===== src/rtl/signal_narrow_pkg.sv =====
// Shared datapath constants for the word-to-halfword narrowing path.
// The fit check, the output buffer and the overflow counter all use them.
package signal_narrow_pkg;

    localparam int IN_W_DEF  = 32;
    localparam int OUT_W_DEF = 16;
    localparam int CNT_W_DEF = 16;
    localparam int BUF_DEPTH = 2;

    localparam logic [15:0] SAT_MAX = 16'h7FFF;
    localparam logic [15:0] SAT_MIN = 16'h8000;

    // Encoding is {push, pop} so the operation can be built directly from the two strobes.
    typedef enum logic [1:0] {
        BUF_IDLE = 2'b00,
        BUF_POP  = 2'b01,
        BUF_PUSH = 2'b10,
        BUF_BOTH = 2'b11
    } buf_op_e;

endpackage


===== src/rtl/signal_narrow_fit.sv =====
// Combinational signed-range check and narrowing of one word.
// Kept standalone so assembler/immediate-check logic can reuse it.
import signal_narrow_pkg::*;

module signal_narrow_fit #(
    parameter int IN_W  = IN_W_DEF,
    parameter int OUT_W = OUT_W_DEF
) (
    input  logic [IN_W-1:0]  word,
    input  logic             saturate,
    output logic [OUT_W-1:0] halfword,
    output logic             ovf
);

    logic [IN_W-OUT_W:0] upper_bits;
    logic                fits;

    // A word fits when every bit from the halfword sign bit upward is a copy of the sign.
    assign upper_bits = word[IN_W-1:OUT_W-1];
    assign fits       = (&upper_bits) | ~(|upper_bits);

    always_comb begin
        ovf      = ~fits;
        halfword = word[OUT_W-1:0];
        if (!fits && saturate) begin
            halfword = word[IN_W-1] ? {1'b1, {(OUT_W-1){1'b0}}}
                                    : {1'b0, {(OUT_W-1){1'b1}}};
        end
    end

endmodule


===== src/rtl/signal_narrow.sv =====
// Stream narrower: 32-bit signed words in, 16-bit signed halfwords out,
// through a 2-entry buffer with a saturating count of out-of-range words.
import signal_narrow_pkg::*;

module signal_narrow #(
    parameter int IN_W     = IN_W_DEF,
    parameter int OUT_W    = OUT_W_DEF,
    parameter bit SATURATE = 1'b1,
    parameter int CNT_W    = CNT_W_DEF
) (
    input  logic             clk,
    input  logic             rst,
    input  logic             in_valid,
    output logic             in_ready,
    input  logic [IN_W-1:0]  in_data,
    output logic             out_valid,
    input  logic             out_ready,
    output logic [OUT_W-1:0] out_data,
    output logic             out_ovf,
    output logic [CNT_W-1:0] ovf_count,
    input  logic             clr_count
);

    logic [OUT_W-1:0] fit_data;
    logic             fit_ovf;

    logic [OUT_W-1:0] data_q [BUF_DEPTH];
    logic [OUT_W-1:0] data_d [BUF_DEPTH];
    logic             ovf_q  [BUF_DEPTH];
    logic             ovf_d  [BUF_DEPTH];
    logic [1:0]       occupancy_q;
    logic [1:0]       occupancy_d;
    logic [CNT_W-1:0] ovf_count_q;
    logic [CNT_W-1:0] ovf_count_d;

    logic             push;
    logic             pop;
    buf_op_e          buf_op;

    signal_narrow_fit #(
        .IN_W  (IN_W),
        .OUT_W (OUT_W)
    ) u_fit (
        .word     (in_data),
        .saturate (SATURATE),
        .halfword (fit_data),
        .ovf      (fit_ovf)
    );

    // in_ready depends only on registered occupancy so no combinational path runs from out_ready.
    assign in_ready  = (occupancy_q < 2'd2);
    assign out_valid = (occupancy_q != 2'd0);
    assign out_data  = data_q[0];
    assign out_ovf   = ovf_q[0];
    assign ovf_count = ovf_count_q;

    // Entry 0 is always the head; a pop shifts entry 1 forward.
    always_comb begin
        push        = in_valid && in_ready;
        pop         = out_valid && out_ready;
        buf_op      = buf_op_e'({push, pop});
        data_d      = data_q;
        ovf_d       = ovf_q;
        occupancy_d = occupancy_q;
        case (buf_op)
            BUF_PUSH: begin
                if (occupancy_q == 2'd0) begin
                    data_d[0] = fit_data;
                    ovf_d[0]  = fit_ovf;
                end else begin
                    data_d[1] = fit_data;
                    ovf_d[1]  = fit_ovf;
                end
                occupancy_d = occupancy_q + 2'd1;
            end
            BUF_POP: begin
                data_d[0]   = data_q[1];
                ovf_d[0]    = ovf_q[1];
                occupancy_d = occupancy_q - 2'd1;
            end
            BUF_BOTH: begin
                // Only reachable with one entry held, so the new word becomes the head.
                data_d[0] = fit_data;
                ovf_d[0]  = fit_ovf;
            end
            default: begin
            end
        endcase
    end

    always_comb begin
        ovf_count_d = ovf_count_q;
        if (clr_count) begin
            ovf_count_d = (push && fit_ovf) ? {{(CNT_W-1){1'b0}}, 1'b1} : '0;
        end else if (push && fit_ovf && !(&ovf_count_q)) begin
            ovf_count_d = ovf_count_q + {{(CNT_W-1){1'b0}}, 1'b1};
        end
    end

    always_ff @(posedge clk or posedge rst) begin
        if (rst) begin
            for (int i = 0; i < BUF_DEPTH; i++) begin
                data_q[i] <= '0;
                ovf_q[i]  <= 1'b0;
            end
            occupancy_q <= 2'd0;
            ovf_count_q <= '0;
        end else begin
            data_q      <= data_d;
            ovf_q       <= ovf_d;
            occupancy_q <= occupancy_d;
            ovf_count_q <= ovf_count_d;
        end
    end

endmodule


===== config.mk =====
export PLATFORM = asap7
export DESIGN_NAME = signal_narrow
export DESIGN_NICKNAME = d
export VERILOG_FILES = /design/src/rtl/signal_narrow_pkg.sv /design/src/rtl/signal_narrow_fit.sv /design/src/rtl/signal_narrow.sv
export SDC_FILE = /design/constraint.sdc
export NUM_CORES = 1
export LEC_CHECK = 0
export ABC_CLOCK_PERIOD_IN_PS = 522
export BUFFER_PORTS_ARGS = -buffer_cell BUFx2_ASAP7_75t_R
export CAP_MARGIN = 25
export CORE_MARGIN = 1.5
export CORE_UTILIZATION = 58
export CORNER = BC
export DETAILED_ROUTE_END_ITERATION = 8
export PLACE_DENSITY = 0.93
export SYNTH_ARGS = -nofsm -noshare
export SYNTH_HDL_FRONTEND = slang
export SYNTH_SLANG_ARGS = --single-unit

===== constraint.sdc =====
# times in ps, capacitances in fF
create_clock -name clk -period 522 [get_ports clk]
set_input_delay 78.3 -clock clk [delete_from_list [all_inputs] [get_ports clk]]
set_output_delay 78.3 -clock clk [all_outputs]
set_load 1 [all_outputs]

[Word level (Yosys, flattened, before mapping)]
Index checks and enable logic that the tools add are counted.
Cells by class
  magnitude comparators: 1
  add/sub/neg operators: 3
  equality and inequality tests: 4
  reduce and logical (&&, ||, !) cells: 15
  mux-type cells: 10
  bitwise logic cells: 4
Operator list (number)
  16-bit two-way mux: 5
  16-bit case mux with 3 select lines: 1
  17-bit AND reduction: 1
  17-bit OR reduction: 1
  16-bit by 1-bit adder with 16-bit output, second input constant: 1
  16-bit AND reduction: 1
  2-bit nonzero test: 3
  2-bit == test, second input constant: 2
  1-bit logical AND: 4
  2-bit case mux with 2 select lines: 1
  2-bit AND reduction: 2
  1-bit NOT: 3
  1-bit case mux with 3 select lines: 1
  3-bit nonzero test: 1
  2-bit by 1-bit adder with 2-bit output, second input constant: 1
  2-bit by 1-bit == test with 1-bit output, second input constant: 1
  2-bit logical NOT: 1
  2-bit < comparator, second input constant: 1
  1-bit two-way mux: 2
  2-bit inequality test, second input constant: 1
  2-bit by 1-bit subtractor with 2-bit output, second input constant: 1
  1-bit logical NOT: 1
  1-bit bitwise OR: 1
Storage, ports and cells
  input bits: 37
  bits in registers: 52
  word-level logic and storage cells: 43
  output and inout port bits: 35

[Longest topological paths before layout]
Gate-level depths: netlist of the first run.
  depth in word-level cells: 8
  mapped depth: 7
  gate-level depth less buffers: 5

[By module]
From an unflattened synthesis of the first run, not the netlist that was laid out.
Second synthesis, totals
  cells, all modules: 323
  area, all modules: 44.673 um^2
Modules (own cells, without submodules)
  signal_narrow: area each 40.809 um^2, cells an instance 288, seq. area each 19.712 um^2, times used 1
  signal_narrow_fit: area each 3.864 um^2, cells an instance 35, seq. area each 0.000 um^2, times used 1

[Worst setup path before layout of the first run]
No wires, ideal clock.
  kind: input to register
  start point: in in_data[15]
  end point: reg data_q[0] (netlist name)
  stages: 7
  buffers on the path: 2
  arrival: 208.6 ps
  path slack: 297.8 ps
  setup time: 15.5 ps
  cell sequence: AND4x1 AND3x2 AND3x1 BUFx3 BUFx6f OAI21x1 AOI22x1
Between the ends
  longest elaborated chain between the ends: 4
  elaborated cells between the ends (all ways): 5
  classes of those cells: mux: 1; bitwise: 2; reduce/logical: 2
RTL lines
  start: declaration: line signal_narrow.sv:15  | input logic [IN_W-1:0] in_data,
  17-bit OR reduction: line signal_narrow_fit.sv:20  | assign fits = (&upper_bits) | ~(|upper_bits);
  1-bit NOT: line signal_narrow_fit.sv:20
  1-bit bitwise OR *: line signal_narrow_fit.sv:20
  16-bit two-way mux *: line signal_narrow_fit.sv:25  | if (!fits && saturate) begin
  end signal: assignment: line signal_narrow.sv:109  | data_q <= data_d;
  end: declaration: line signal_narrow.sv:27  | logic [OUT_W-1:0] data_q [BUF_DEPTH];
Mark *: on every way between the ends. The rest lies on a longest branch, timed or not.
A chain may end at the register's enable or synchronous reset.

[Final worst setup path of the first run]
  start point: reg occupancy_q[1]
  end point: reg data_q[3] (netlist name)
Between the ends
  longest elaborated chain between the ends: 4
  elaborated cells between the ends (all ways): 8
  classes of those cells: order compare: 1; eq/ne: 1; bitwise: 1; reduce/logical: 5
RTL lines
  start: declaration: line signal_narrow.sv:31  | logic [1:0] occupancy_q;
  start signal: assignment: line signal_narrow.sv:111  | occupancy_q <= occupancy_d;
  2-bit < comparator or 2-bit nonzero test (tied branches): line signal_narrow.sv:51, signal_narrow.sv:52
  1-bit logical AND, on equally long branches: line signal_narrow.sv:59, signal_narrow.sv:60
  2-bit == test: line signal_narrow.sv:65  | case (buf_op)
  2-bit AND reduction (no line) *
Marked as above.

==> results of run 1 <==
==> through the flow <==
| stage | hold slack (ps) | instances | area [µm²] | util, % |
|---|---|---|---|---|
| after floorplan | 38.47 | 423 | 53.57 | - |
| after global placement | 39.52 | 522 | 57.24 | 66.36 |
| after detailed placement | 39.84 | 522 | 57.24 | 66.36 |
| after CTS | 39.39 | 530 | 58.15 | 67.41 |
| after global routing | 37.19 | 530 | 58.15 | 67.41 |
| final | 39.34 | 530 | 58.15 | 67.41 |
==> cells in the mapped netlist, types with 5 or more instances <==
| library cell | number |
|---|---|
| AOI21x1_ASAP7_75t_R | 7 |
| OR3x1_ASAP7_75t_R | 25 |
| AND3x1_ASAP7_75t_R | 14 |
| OAI21x1_ASAP7_75t_R | 17 |
| AOI22x1_ASAP7_75t_R | 16 |
| DFFASRHQNx1_ASAP7_75t_R | 52 |
| AND2x2_ASAP7_75t_R | 6 |
| AO21x1_ASAP7_75t_R | 23 |
| NOR3x1_ASAP7_75t_R | 6 |
| AO31x2_ASAP7_75t_R | 8 |
| NOR2x1_ASAP7_75t_R | 21 |
| OA21x2_ASAP7_75t_R | 34 |
| BUFx6f_ASAP7_75t_R | 6 |
| INVx1_ASAP7_75t_R | 39 |
| OR5x1_ASAP7_75t_R | 6 |
| AND4x1_ASAP7_75t_R | 5 |
| NAND2x1_ASAP7_75t_R | 20 |
| BUFx3_ASAP7_75t_R | 8 |
| OR4x1_ASAP7_75t_R | 7 |
| BUFx2_ASAP7_75t_R | 27 |
==> worst max path at each step <==
| stage | from | to | slack [ps] | cells past startpoint |
|---|---|---|---|---|
| global placement | in_valid | data_q[6]$_DFFE_PP0P_ | 182 | 5 |
| detailed placement | in_valid | data_q[3]$_DFFE_PP0P_ | 176 | 5 |
| global route | occupancy_q[1]$_DFFE_PP0P_ | data_q[3]$_DFFE_PP0P_ | 173 | 4 |
| CTS | occupancy_q[1]$_DFFE_PP0P_ | data_q[3]$_DFFE_PP0P_ | 185 | 4 |
| finish | occupancy_q[1]$_DFFE_PP0P_ | data_q[3]$_DFFE_PP0P_ | 181 | 4 |
| floorplan | in_data[15] | data_q[0]$_DFFE_PP0P_ | 298 | 7 |
==> cell families (layout without fill, tap and decap cells) <==
group,count (synthesis),after routing,share of synthesized area [%]
buffers and inverters,81,120,10.45
AO/OA/AOI/OAI,118,118,28.29
flip-flops,52,52,38.40
AND/OR/NAND/NOR,120,120,22.78
other,1,52,0.08520
==> report_power, final <==
part           internal [mW]  switching (mW)
clock network         0.0194          0.0569
logic                  0.145           0.132
registers              0.206          0.0500
==> registers in the layout, indices dropped and copies added, names as in the netlist <==
register,count
out_ovf,1
out_data,16
ovf_count,16
occupancy_q,2
data_q,16
ovf_q,1
==> layer usage <==
layer | global-route usage (%) | part of all wire, % | vias to the layer above
M1 | - | - | 1407
M2 | 18.74 | 33 | 2036
M3 | 17.01 | 50 | 302
M4 | 2.907 | 14 | 51
M5 | 2.049 | 3.0 | 0
M6 | 0 | 0 | 0
M7 | 0 | 0 | -
==> worst max-delay path: stages (launching register included) <==
cell and delay [ps]:
DFFASRHQNx1_ASAP7_75t_R 73, NAND2x2_ASAP7_75t_R 63, OR3x1_ASAP7_75t_R 94, NOR2x2_ASAP7_75t_R 65, AOI22x1_ASAP7_75t_R 23
==> cell usage in the layout, fill, tap and decap left out, types with 2 or more instances in the layout <==
cell,netlist,routed
OA31x2_ASAP7_75t_R,4,4
BUFx3_ASAP7_75t_R,8,2
AND4x1_ASAP7_75t_R,5,5
INVx1_ASAP7_75t_R,39,39
NAND2x1_ASAP7_75t_R,20,20
DFFASRHQNx1_ASAP7_75t_R,52,52
OAI21x1_ASAP7_75t_R,17,17
AO31x2_ASAP7_75t_R,8,8
NAND2x2_ASAP7_75t_R,2,2
AND3x1_ASAP7_75t_R,14,14
NOR2x1_ASAP7_75t_R,21,21
OR5x1_ASAP7_75t_R,6,6
TIEHIx1_ASAP7_75t_R,1,52
AND2x2_ASAP7_75t_R,6,6
NOR3x1_ASAP7_75t_R,6,6
AOI21x1_ASAP7_75t_R,7,7
OA21x2_ASAP7_75t_R,34,34
AOI22x1_ASAP7_75t_R,16,16
BUFx2_ASAP7_75t_R,27,76
AO21x1_ASAP7_75t_R,23,23
OR4x1_ASAP7_75t_R,7,7
OR3x1_ASAP7_75t_R,25,25
OR2x2_ASAP7_75t_R,2,2
OA211x2_ASAP7_75t_R,4,4
==> final cells by class <==
class / count / area, µm² / area share (%)
tie cells: 52 / 2.274 / 3.912
well taps: 68 / 1.983 / 3.410
clock inverters: 3 / 0.5395 / 0.9278
inverters: 39 / 1.706 / 2.934
multi-input cells: 238 / 26.21 / 45.09
clock buffers: 5 / 0.3645 / 0.6269
flip-flops and latches: 52 / 19.71 / 33.90
repair buffers: 73 / 5.351 / 9.203
==> metrics.cfg, run 1 <==
[die]
floorplan.die_area_um2 = 154.0
core-area_um2 = 86.26
placementRows = 34
die_width_um = 12.41
starting_density_of_the_core_pct = 59.52
io-pin-count = 72
dieHeight_um = 12.41

[cells_and_area]
diodes = 0
layout-area-overhead-vs-synth_pct = 13.26
final_nets = 498
nFillCells = 441
drive_gt1_share_pct = 31.82

[timing]
fin_crit_sh_pct = 65.37
final_critical_path_setup_slack_ps = 180.8
maxSlewViolCount = 0
fmaxAchievable_mhz = 2931
timing_hold_violations_final = 0
fin_tns_setup_ps = 0
tightest_slew_ps = 180.9
setup_repair_after_global_routing_missed_its_margin = false
max-slew-margin-rel_pct = 43.46
total_of_endpoints_with_negative_setup_slack_in_the_final_report = 0
fin_worst_skew_ps = 5.064
post-route-min-period_ps = 341.2

[critical_path]
count_of_cells_along_the_worst_register_to_register_path = 4
start_kind = register
peak_fanout_along_the_critical_path = 27
worst-r2r-setup-slack_ps = 181
crit_reg_reg_startpoint = occupancy_q[1]$_DFFE_PP0P_
cp.required_ps = 553
signal_arrival_time_at_the_worst_endpoint_ps = 372
crit_path_end_kind = register
reg2reg_end = data_q[3]$_DFFE_PP0P_
criticalPathCategory = reg2reg

[clock_network]
tritoncts_num_sinks = 52
holdBufCountCts = 0
root_buffer = BUFx2_ASAP7_75t_R
tritoncts = done
number_of_h_tree_levels = 2
clkSlewWorstSetupHoldPaths_ps = 41
post-cts-setup-buffers = 0
clk_path_buf_depth = 2
clock_latency_ps = 46
cts_inserted_buffers = 5
ctsResizeCount = 0

[yosys]
synth.lib_cells_used.distinct = 37
ys_seq_elements = 52
yosysWarnings = 1
async_flop_share_pct = 100.0
library_cell_with_the_largest_summed_area_after_synthesis = DFFASRHQNx1_ASAP7_75t_R
postSynth.topFlopCell = DFFASRHQNx1_ASAP7_75t_R
netlist.area_leader.share_pct = 38.40
yosys-top-cells-area = DFFASRHQNx1_ASAP7_75t_R (38%), OA21x2_ASAP7_75t_R (6.8%), AOI22x1_ASAP7_75t_R (4.5%)
syn_avg_cell_area_um2 = 0.1380
postSynthCellCount = 372
synthesis.area_um2 = 51.34
sequential_share_of_the_synthesized_area_pct = 38.40

[job]
drv.max_cap_violation_count = 0

[placed_design]
hpwl_um = 783.7
gp_congestion = 0.5414
minimum_setup_slack_after_placement_ps = 175.7
buffer_ports.inserted = 71

[global_routing]
number_of_global_route_vias_before_repair = 3458
first_pass_grt_wire_length_um = 1681
grt_remaining_overflow = 0
grt_util_all_layers_pct = 8.340
pin_count_of_the_biggest_net_entering_global_routing = 53

[worst_hold_path]
hold_path_startpoint = in_data[2]
hold_depth = 3
holdCritPathClass = in2reg
worst_hold_path.endpoint = data_q[2]$_DFFE_PP0P_

[drt]
post-route-drc-count = 0
wirelength_um = 1056
drtIter0Drc = 77
drtPass1Iterations = 2
wl_per_cell_um = 1.992
antenna_violating_nets_post_route = 0
routed_via_density = 7.162
wl_m2_um = 350
dr_wl_m3_um = 528
m4_wirelength_um = 144
route.vias.total = 3796

[power]
leakagePower_nw = 28.76
post_route_total_power_uw = 608.9
peakVddDrop_uv = 3669
power.density_cell_area_nw_per_um2 = 10470

[run_status]
status = finished, final reports clean

No activity file was read; power rests on OpenSTA's default activity.
==> run 2: changes to the inputs <==
--- a/config.mk
+++ b/config.mk
@@ -5,14 +5,14 @@
 export SDC_FILE = /design/constraint.sdc
 export NUM_CORES = 1
 export LEC_CHECK = 0
-export ABC_CLOCK_PERIOD_IN_PS = 522
+export ABC_CLOCK_PERIOD_IN_PS = 335
 export BUFFER_PORTS_ARGS = -buffer_cell BUFx2_ASAP7_75t_R
 export CAP_MARGIN = 25
 export CORE_MARGIN = 1.5
-export CORE_UTILIZATION = 58
+export CORE_UTILIZATION = 57
 export CORNER = BC
 export DETAILED_ROUTE_END_ITERATION = 8
-export PLACE_DENSITY = 0.93
+export PLACE_DENSITY = 0.92
 export SYNTH_ARGS = -nofsm -noshare
 export SYNTH_HDL_FRONTEND = slang
 export SYNTH_SLANG_ARGS = --single-unit
==> constraint.sdc (replaced) <==
# times in ps, capacitances in fF
create_clock -name clk -period 335 [get_ports clk]
set_input_delay 50.25 -clock clk [delete_from_list [all_inputs] [get_ports clk]]
set_output_delay 50.25 -clock clk [all_outputs]
set_load 1 [all_outputs]
==> run 2 against run 1 <==
Utilization barely moved. Die area up 1.3%. Clock skew up 2.0 ps. First-iteration DRC count increased by 78%. Cell count increased by 0.38%. Total power is 55% higher. Setup slack lost 99 ps. Via count is 0.97% higher. Final area increased by 0.50%. Fmax grew 35%. Hold slack lost 29 ps. Sequential cell count unchanged.
==> metrics.cfg, run 2 (synthesized netlist as in run 1, its figures left out) <==
[drt]
route.vias.total = 3833
drtIter0Drc = 137
post-route-drc-count = 0
drtPass1Iterations = 3
routed_via_density = 7.205
antenna_violating_nets_post_route = 0
wl_per_cell_um = 1.974
wirelength_um = 1050

[cells_and_area]
nFillCells = 431
layout.cells.non_filler = 532
drive_gt1_share_pct = 32.11
diodes = 0
mostFrequentLayoutCells = BUFx2_ASAP7_75t_R (76), DFFASRHQNx1_ASAP7_75t_R (52), TIEHIx1_ASAP7_75t_R (52)
final_common_cell = BUFx2_ASAP7_75t_R
final_nets = 500
layout-area-overhead-vs-synth_pct = 13.83

[clock_network]
cts_inserted_buffers = 5
number_of_h_tree_levels = 2
holdBufCountCts = 0
clock_latency_ps = 46
clk_path_buf_depth = 2
tritoncts_num_sinks = 52
ctsResizeCount = 0
post-cts-setup-buffers = 0
clkSlewWorstSetupHoldPaths_ps = 42
root_buffer = BUFx2_ASAP7_75t_R
tritoncts = done

[power]
power.density_cell_area_nw_per_um2 = 16200
leakagePower_nw = 29.16
peakVddDrop_uv = 5490

[global_routing]
first_pass_grt_wire_length_um = 1719
grt_util_all_layers_pct = 8.421
pin_count_of_the_biggest_net_entering_global_routing = 40
number_of_global_route_vias_before_repair = 3540
grt_remaining_overflow = 0

[timing]
post-route-min-period_ps = 253.5
fin_tns_setup_ps = 0
total_of_endpoints_with_negative_setup_slack_in_the_final_report = 0
maxSlewViolCount = 0
final_critical_path_setup_slack_ps = 81.50
fin_worst_skew_ps = 7.051
tightest_slew_ps = 147.1
fin_crit_sh_pct = 75.67
max-slew-margin-rel_pct = 54.04
fin_worst_hold_slack_ps = 10.76
timing_hold_violations_final = 0
fmaxAchievable_mhz = 3945
setup_repair_after_global_routing_missed_its_margin = false

[placed_design]
buffer_ports.inserted = 71
gp_congestion = 0.5299
hpwl_um = 775.3
dpl.cell_count = 524
minimum_setup_slack_after_placement_ps = 89.18

[die]
floorplan.die_area_um2 = 156.0
core-area_um2 = 86.75
io-pin-count = 72
placementRows = 34
die_width_um = 12.49
starting_density_of_the_core_pct = 59.18
dieHeight_um = 12.49

[critical_path]
criticalPathCategory = reg2reg
slowest_stage = DFFASRHQNx1_ASAP7_75t_R
cp.required_ps = 366
crit_path_end_kind = register
worstPathCellList = NAND2x2 -> OR3x1 -> NOR2x2 -> AOI22x1
peak_fanout_along_the_critical_path = 15
critPathMaxStageDelay_ps = 74
signal_arrival_time_at_the_worst_endpoint_ps = 284
start_kind = register
worst-r2r-setup-slack_ps = 81

[worst_hold_path]
holdCritPathClass = in2reg

[job]
drv.max_cap_violation_count = 0

[run_status]
status = finished, final reports clean

==> run 2: cell types whose count changed in the layout (fill, tap and decap cells not counted) <==
cell / before / now
BUFx6f_ASAP7_75t_R: 0 / 2
==> run 2: routing by layer <==
metal | track usage, % | routed length [µm] | up-vias
M1 | - | - | 1411
M2 | 19.40 | 351 | 2048
M3 | 17.02 | 524 | 325
M4 | 2.814 | 143 | 49
M5 | 1.689 | 32 | 0
M6 | 0 | 0 | 0
M7 | 0 | 0 | -
==> run 2: worst max-delay path: cells and delay by family, from the launching register on <==
family,cells,cell delay [ps]
AOI/OAI and AO/OA,1,20
DFF,1,74
and+or+nand+nor,3,140
==> run 2: path summary, 6_finish.rpt <==
kind	start	to	depth (start not counted)
min reg2reg	data_q[5]$_DFFE_PP0P_	data_q[5]$_DFFE_PP0P_	1
max	occupancy_q[1]$_DFFE_PP0P_	data_q[12]$_DFFE_PP0P_	4
max reg2reg	occupancy_q[1]$_DFFE_PP0P_	data_q[12]$_DFFE_PP0P_	4
max in group asynchronous	rst	ovf_count[9]$_DFFE_PP0P_	3
min	in_data[5]	data_q[5]$_DFFE_PP0P_	3
min in group asynchronous	rst	out_data[14]$_DFFE_PP0P_	2
==> run 2: power by group <==
group,switching [mW],internal (mW),leakage (nW)
sequential,0.0764,0.320,5.90
combinational,0.206,0.226,22.8
clock,0.0872,0.0301,0.480
==> run 2: final cells by class <==
cell class	instances	area [µm²]	share of cell area [%]
tie cells	52	2.274	3.892
inverters	39	1.706	2.919
clock buffers	5	0.3645	0.6238
multi-input cells	238	26.21	44.86
clock inverters	3	0.5395	0.9232
repair buffers	75	5.642	9.656
well taps	68	1.983	3.393
flip-flops and latches	52	19.71	33.73
==> run 2: through the flow <==
stage	power, mW	utilization, %	instance area, µm²
floorplan	0.7856	-	53.57
global placement	0.8242	66.32	57.53
detailed placement	0.8348	66.32	57.53
CTS	0.9470	67.36	58.44
global route	0.9793	67.36	58.44
finish	0.9465	67.36	58.44
==> run 3: changes to the inputs <==
--- a/config.mk
+++ b/config.mk
@@ -5,14 +5,14 @@
 export SDC_FILE = /design/constraint.sdc
 export NUM_CORES = 1
 export LEC_CHECK = 0
-export ABC_CLOCK_PERIOD_IN_PS = 335
+export ABC_CLOCK_PERIOD_IN_PS = 210
 export BUFFER_PORTS_ARGS = -buffer_cell BUFx2_ASAP7_75t_R
 export CAP_MARGIN = 25
 export CORE_MARGIN = 1.5
-export CORE_UTILIZATION = 57
+export CORE_UTILIZATION = 52
 export CORNER = BC
 export DETAILED_ROUTE_END_ITERATION = 8
-export PLACE_DENSITY = 0.92
+export PLACE_DENSITY = 0.89
 export SYNTH_ARGS = -nofsm -noshare
 export SYNTH_HDL_FRONTEND = slang
 export SYNTH_SLANG_ARGS = --single-unit
==> constraint.sdc (replaced) <==
# times in ps, capacitances in fF
create_clock -name clk -period 210 [get_ports clk]
set_input_delay 31.5 -clock clk [delete_from_list [all_inputs] [get_ports clk]]
set_output_delay 31.5 -clock clk [all_outputs]
set_load 1 [all_outputs]
==> run 3 against run 2 <==
Clock skew is 2.7 ps lower. Critical path type unchanged. Via count is 2.5% higher. Highest routed layer unchanged. Final area is 6.8% higher. Cell count is 9.8% higher. Sequential cell count stayed put. Total power is 64% higher. Combinational power is 71% higher. Largest cell class unchanged. Die area is 7.3% higher. Clock power is 67% higher. Routed wire length is 4.4% higher. Setup slack worse by 76 ps.
==> metrics.cfg, run 3 (synthesized netlist as in run 1, its figures left out) <==
[global_routing]
pin_count_of_the_biggest_net_entering_global_routing = 53
grt_util_all_layers_pct = 7.949
number_of_global_route_vias_before_repair = 3626
grt_remaining_overflow = 0
first_pass_grt_wire_length_um = 1766

[drt]
route.vias.total = 3930
wirelength_um = 1096
routed_via_density = 6.729
post-route-drc-count = 0
wl_per_cell_um = 1.877
drtIter0Drc = 129
drtPass1Iterations = 4
antenna_violating_nets_post_route = 0

[power]
p_int_uw = 975.7
post_route_total_power_mw = 1.554
power_switching_uw = 578.0
peakVddDrop_uv = 9231
share_comb_of_total_power_pct = 47.5
switching_share_pct = 37.20
leakagePower_nw = 33.97
power.density_cell_area_nw_per_um2 = 24890
power.sequential.fraction_pct = 39.9
power.clock.fraction_pct = 12.6

[timing]
fin_crit_sh_pct = 97.44
post-route-min-period_ps = 204.6
final_critical_path_setup_slack_ps = 5.384
fin_worst_hold_slack_ps = 7.356
max-slew-margin-rel_pct = 57.63
tightest_slew_ps = 135.6
total_of_endpoints_with_negative_setup_slack_in_the_final_report = 0
timing_hold_violations_final = 0
fin_worst_skew_ps = 4.353
maxSlewViolCount = 0
fin_tns_setup_ps = 0
fmaxAchievable_mhz = 4887
setup_repair_after_global_routing_missed_its_margin = false

[clock_network]
cts_inserted_buffers = 5
tritoncts_num_sinks = 52
clock_latency_ps = 43
clk_path_buf_depth = 2
ctsResizeCount = 0
clkSlewWorstSetupHoldPaths_ps = 35
number_of_h_tree_levels = 2
tritoncts = done
root_buffer = BUFx2_ASAP7_75t_R

[critical_path]
reg2reg_end = ovf_count[14]$_DFFE_PP0P_
crit_reg_reg_startpoint = ovf_count[3]$_DFFE_PP0P_
path_buf_inv = 0
cp.required_ps = 239
crit_path_end_kind = register
critPathLaunch = ovf_count[3]$_DFFE_PP0P_
worstPathCellList = OR4x1 -> NOR3x1 -> AO22x2 -> OR5x1 -> AND3x1
signal_arrival_time_at_the_worst_endpoint_ps = 234
peak_fanout_along_the_critical_path = 11
count_of_cells_along_the_worst_register_to_register_path = 5
critPathMaxStageDelay_ps = 52
crit_path_cell_count = 5
cp_top_family = simple AND/OR/NAND/NOR gates
criticalPathCategory = reg2reg
slowest_stage = DFFASRHQNx1_ASAP7_75t_R
worst-r2r-setup-slack_ps = 5
start_kind = register

[worst_hold_path]
worst_hold_path.endpoint = data_q[15]$_DFFE_PP0P_
holdCritPathClass = in2reg
hold_path_startpoint = in_data[31]
hold_depth = 2

[die]
placementRows = 36
core-area_um2 = 96.05
die_width_um = 12.94
floorplan.die_area_um2 = 167.3
dieHeight_um = 12.94
starting_density_of_the_core_pct = 53.45
io-pin-count = 72

[placed_design]
buffer_ports.inserted = 71
minimum_setup_slack_after_placement_ps = 5.171
hpwl_um = 817
gp_congestion = 0.5510

[cells_and_area]
drive_gt1_share_pct = 38.48
fin_util_pct = 64.98
final_common_cell = BUFx2_ASAP7_75t_R
mostFrequentLayoutCells = BUFx2_ASAP7_75t_R (93), DFFASRHQNx1_ASAP7_75t_R (52), TIEHIx1_ASAP7_75t_R (52)
layout-area-overhead-vs-synth_pct = 21.59
final_nets = 548
diodes = 0

[run_status]
status = finished, final reports clean

[job]
drv.max_cap_violation_count = 0

-- run 3: worst register-to-register path, delay by kind of cell, from the launching register on --
family,cells,stage delay [ps]
DFF,1,52
and+or+nand+nor,4,107
AOI/OAI and AO/OA,1,31
-- run 3: what timing repair did --
item                                    CTS  global route
pin swaps                                 0             2
cloned                                    0             0
endpoints found under the setup margin    1             5
hold buffers                             16             0
setup buffers                             1             8
endpoints found under the hold margin    16             0
-- run 3: worst max-delay path by stage --
| stage | endpoint | slack [ps] |
|---|---|---|
| CTS | ovf_count[14]$_DFFE_PP0P_ | 1 |
| floorplan | ovf_count[11]$_DFFE_PP0P_ | 12 |
| detailed placement | ovf_count[14]$_DFFE_PP0P_ | 5 |
| finish | ovf_count[14]$_DFFE_PP0P_ | 5 |
| global placement | ovf_count[14]$_DFFE_PP0P_ | 10 |
| global route | ovf_count[14]$_DFFE_PP0P_ | 0.3 |
-- run 3: through the flow --
stage          std cells  instance area [µm²]
6_report             584                62.42
5_1_grt              584                62.42
4_1_cts              576                61.72
3_5_place_dp         551                59.72
3_3_place_gp         551                59.72
2_1_floorplan        423                53.57
-- run 3: per-layer routing --
layer	routed length, µm	part of all wire [%]	vias to the layer above	global-route usage [%]
M1	-	-	1507	-
M2	388	35	2089	18.07
M3	545	50	298	16.24
M4	135	12	36	2.873
M5	26	2.4	0	1.551
M6	0	0	0	0
M7	0	0	-	0
-- run 3: power by group through the flow --
| stage | registers (mW) | clock network [mW] | logic (mW) |
|---|---|---|---|
| 2_1_floorplan | 0.615 | 0 | 0.639 |
| 3_3_place_gp | 0.630 | 0 | 0.713 |
| 3_5_place_dp | 0.635 | 0 | 0.724 |
| 4_1_cts | 0.621 | 0.196 | 0.740 |
| 5_1_grt | 0.629 | 0.208 | 0.777 |
| 6_report | 0.620 | 0.195 | 0.739 |
-- run 3: final cells by class --
class                      count  area, µm²
fill                         502      33.64
inverter                      39      1.706
tap                           72      2.100
clock inverter                 1    0.07290
multi-input combinational    238      26.21
sequential                    52      19.71
tie                           52      2.274
timing repair buffer         123      9.667
clock buffer                   7     0.6707
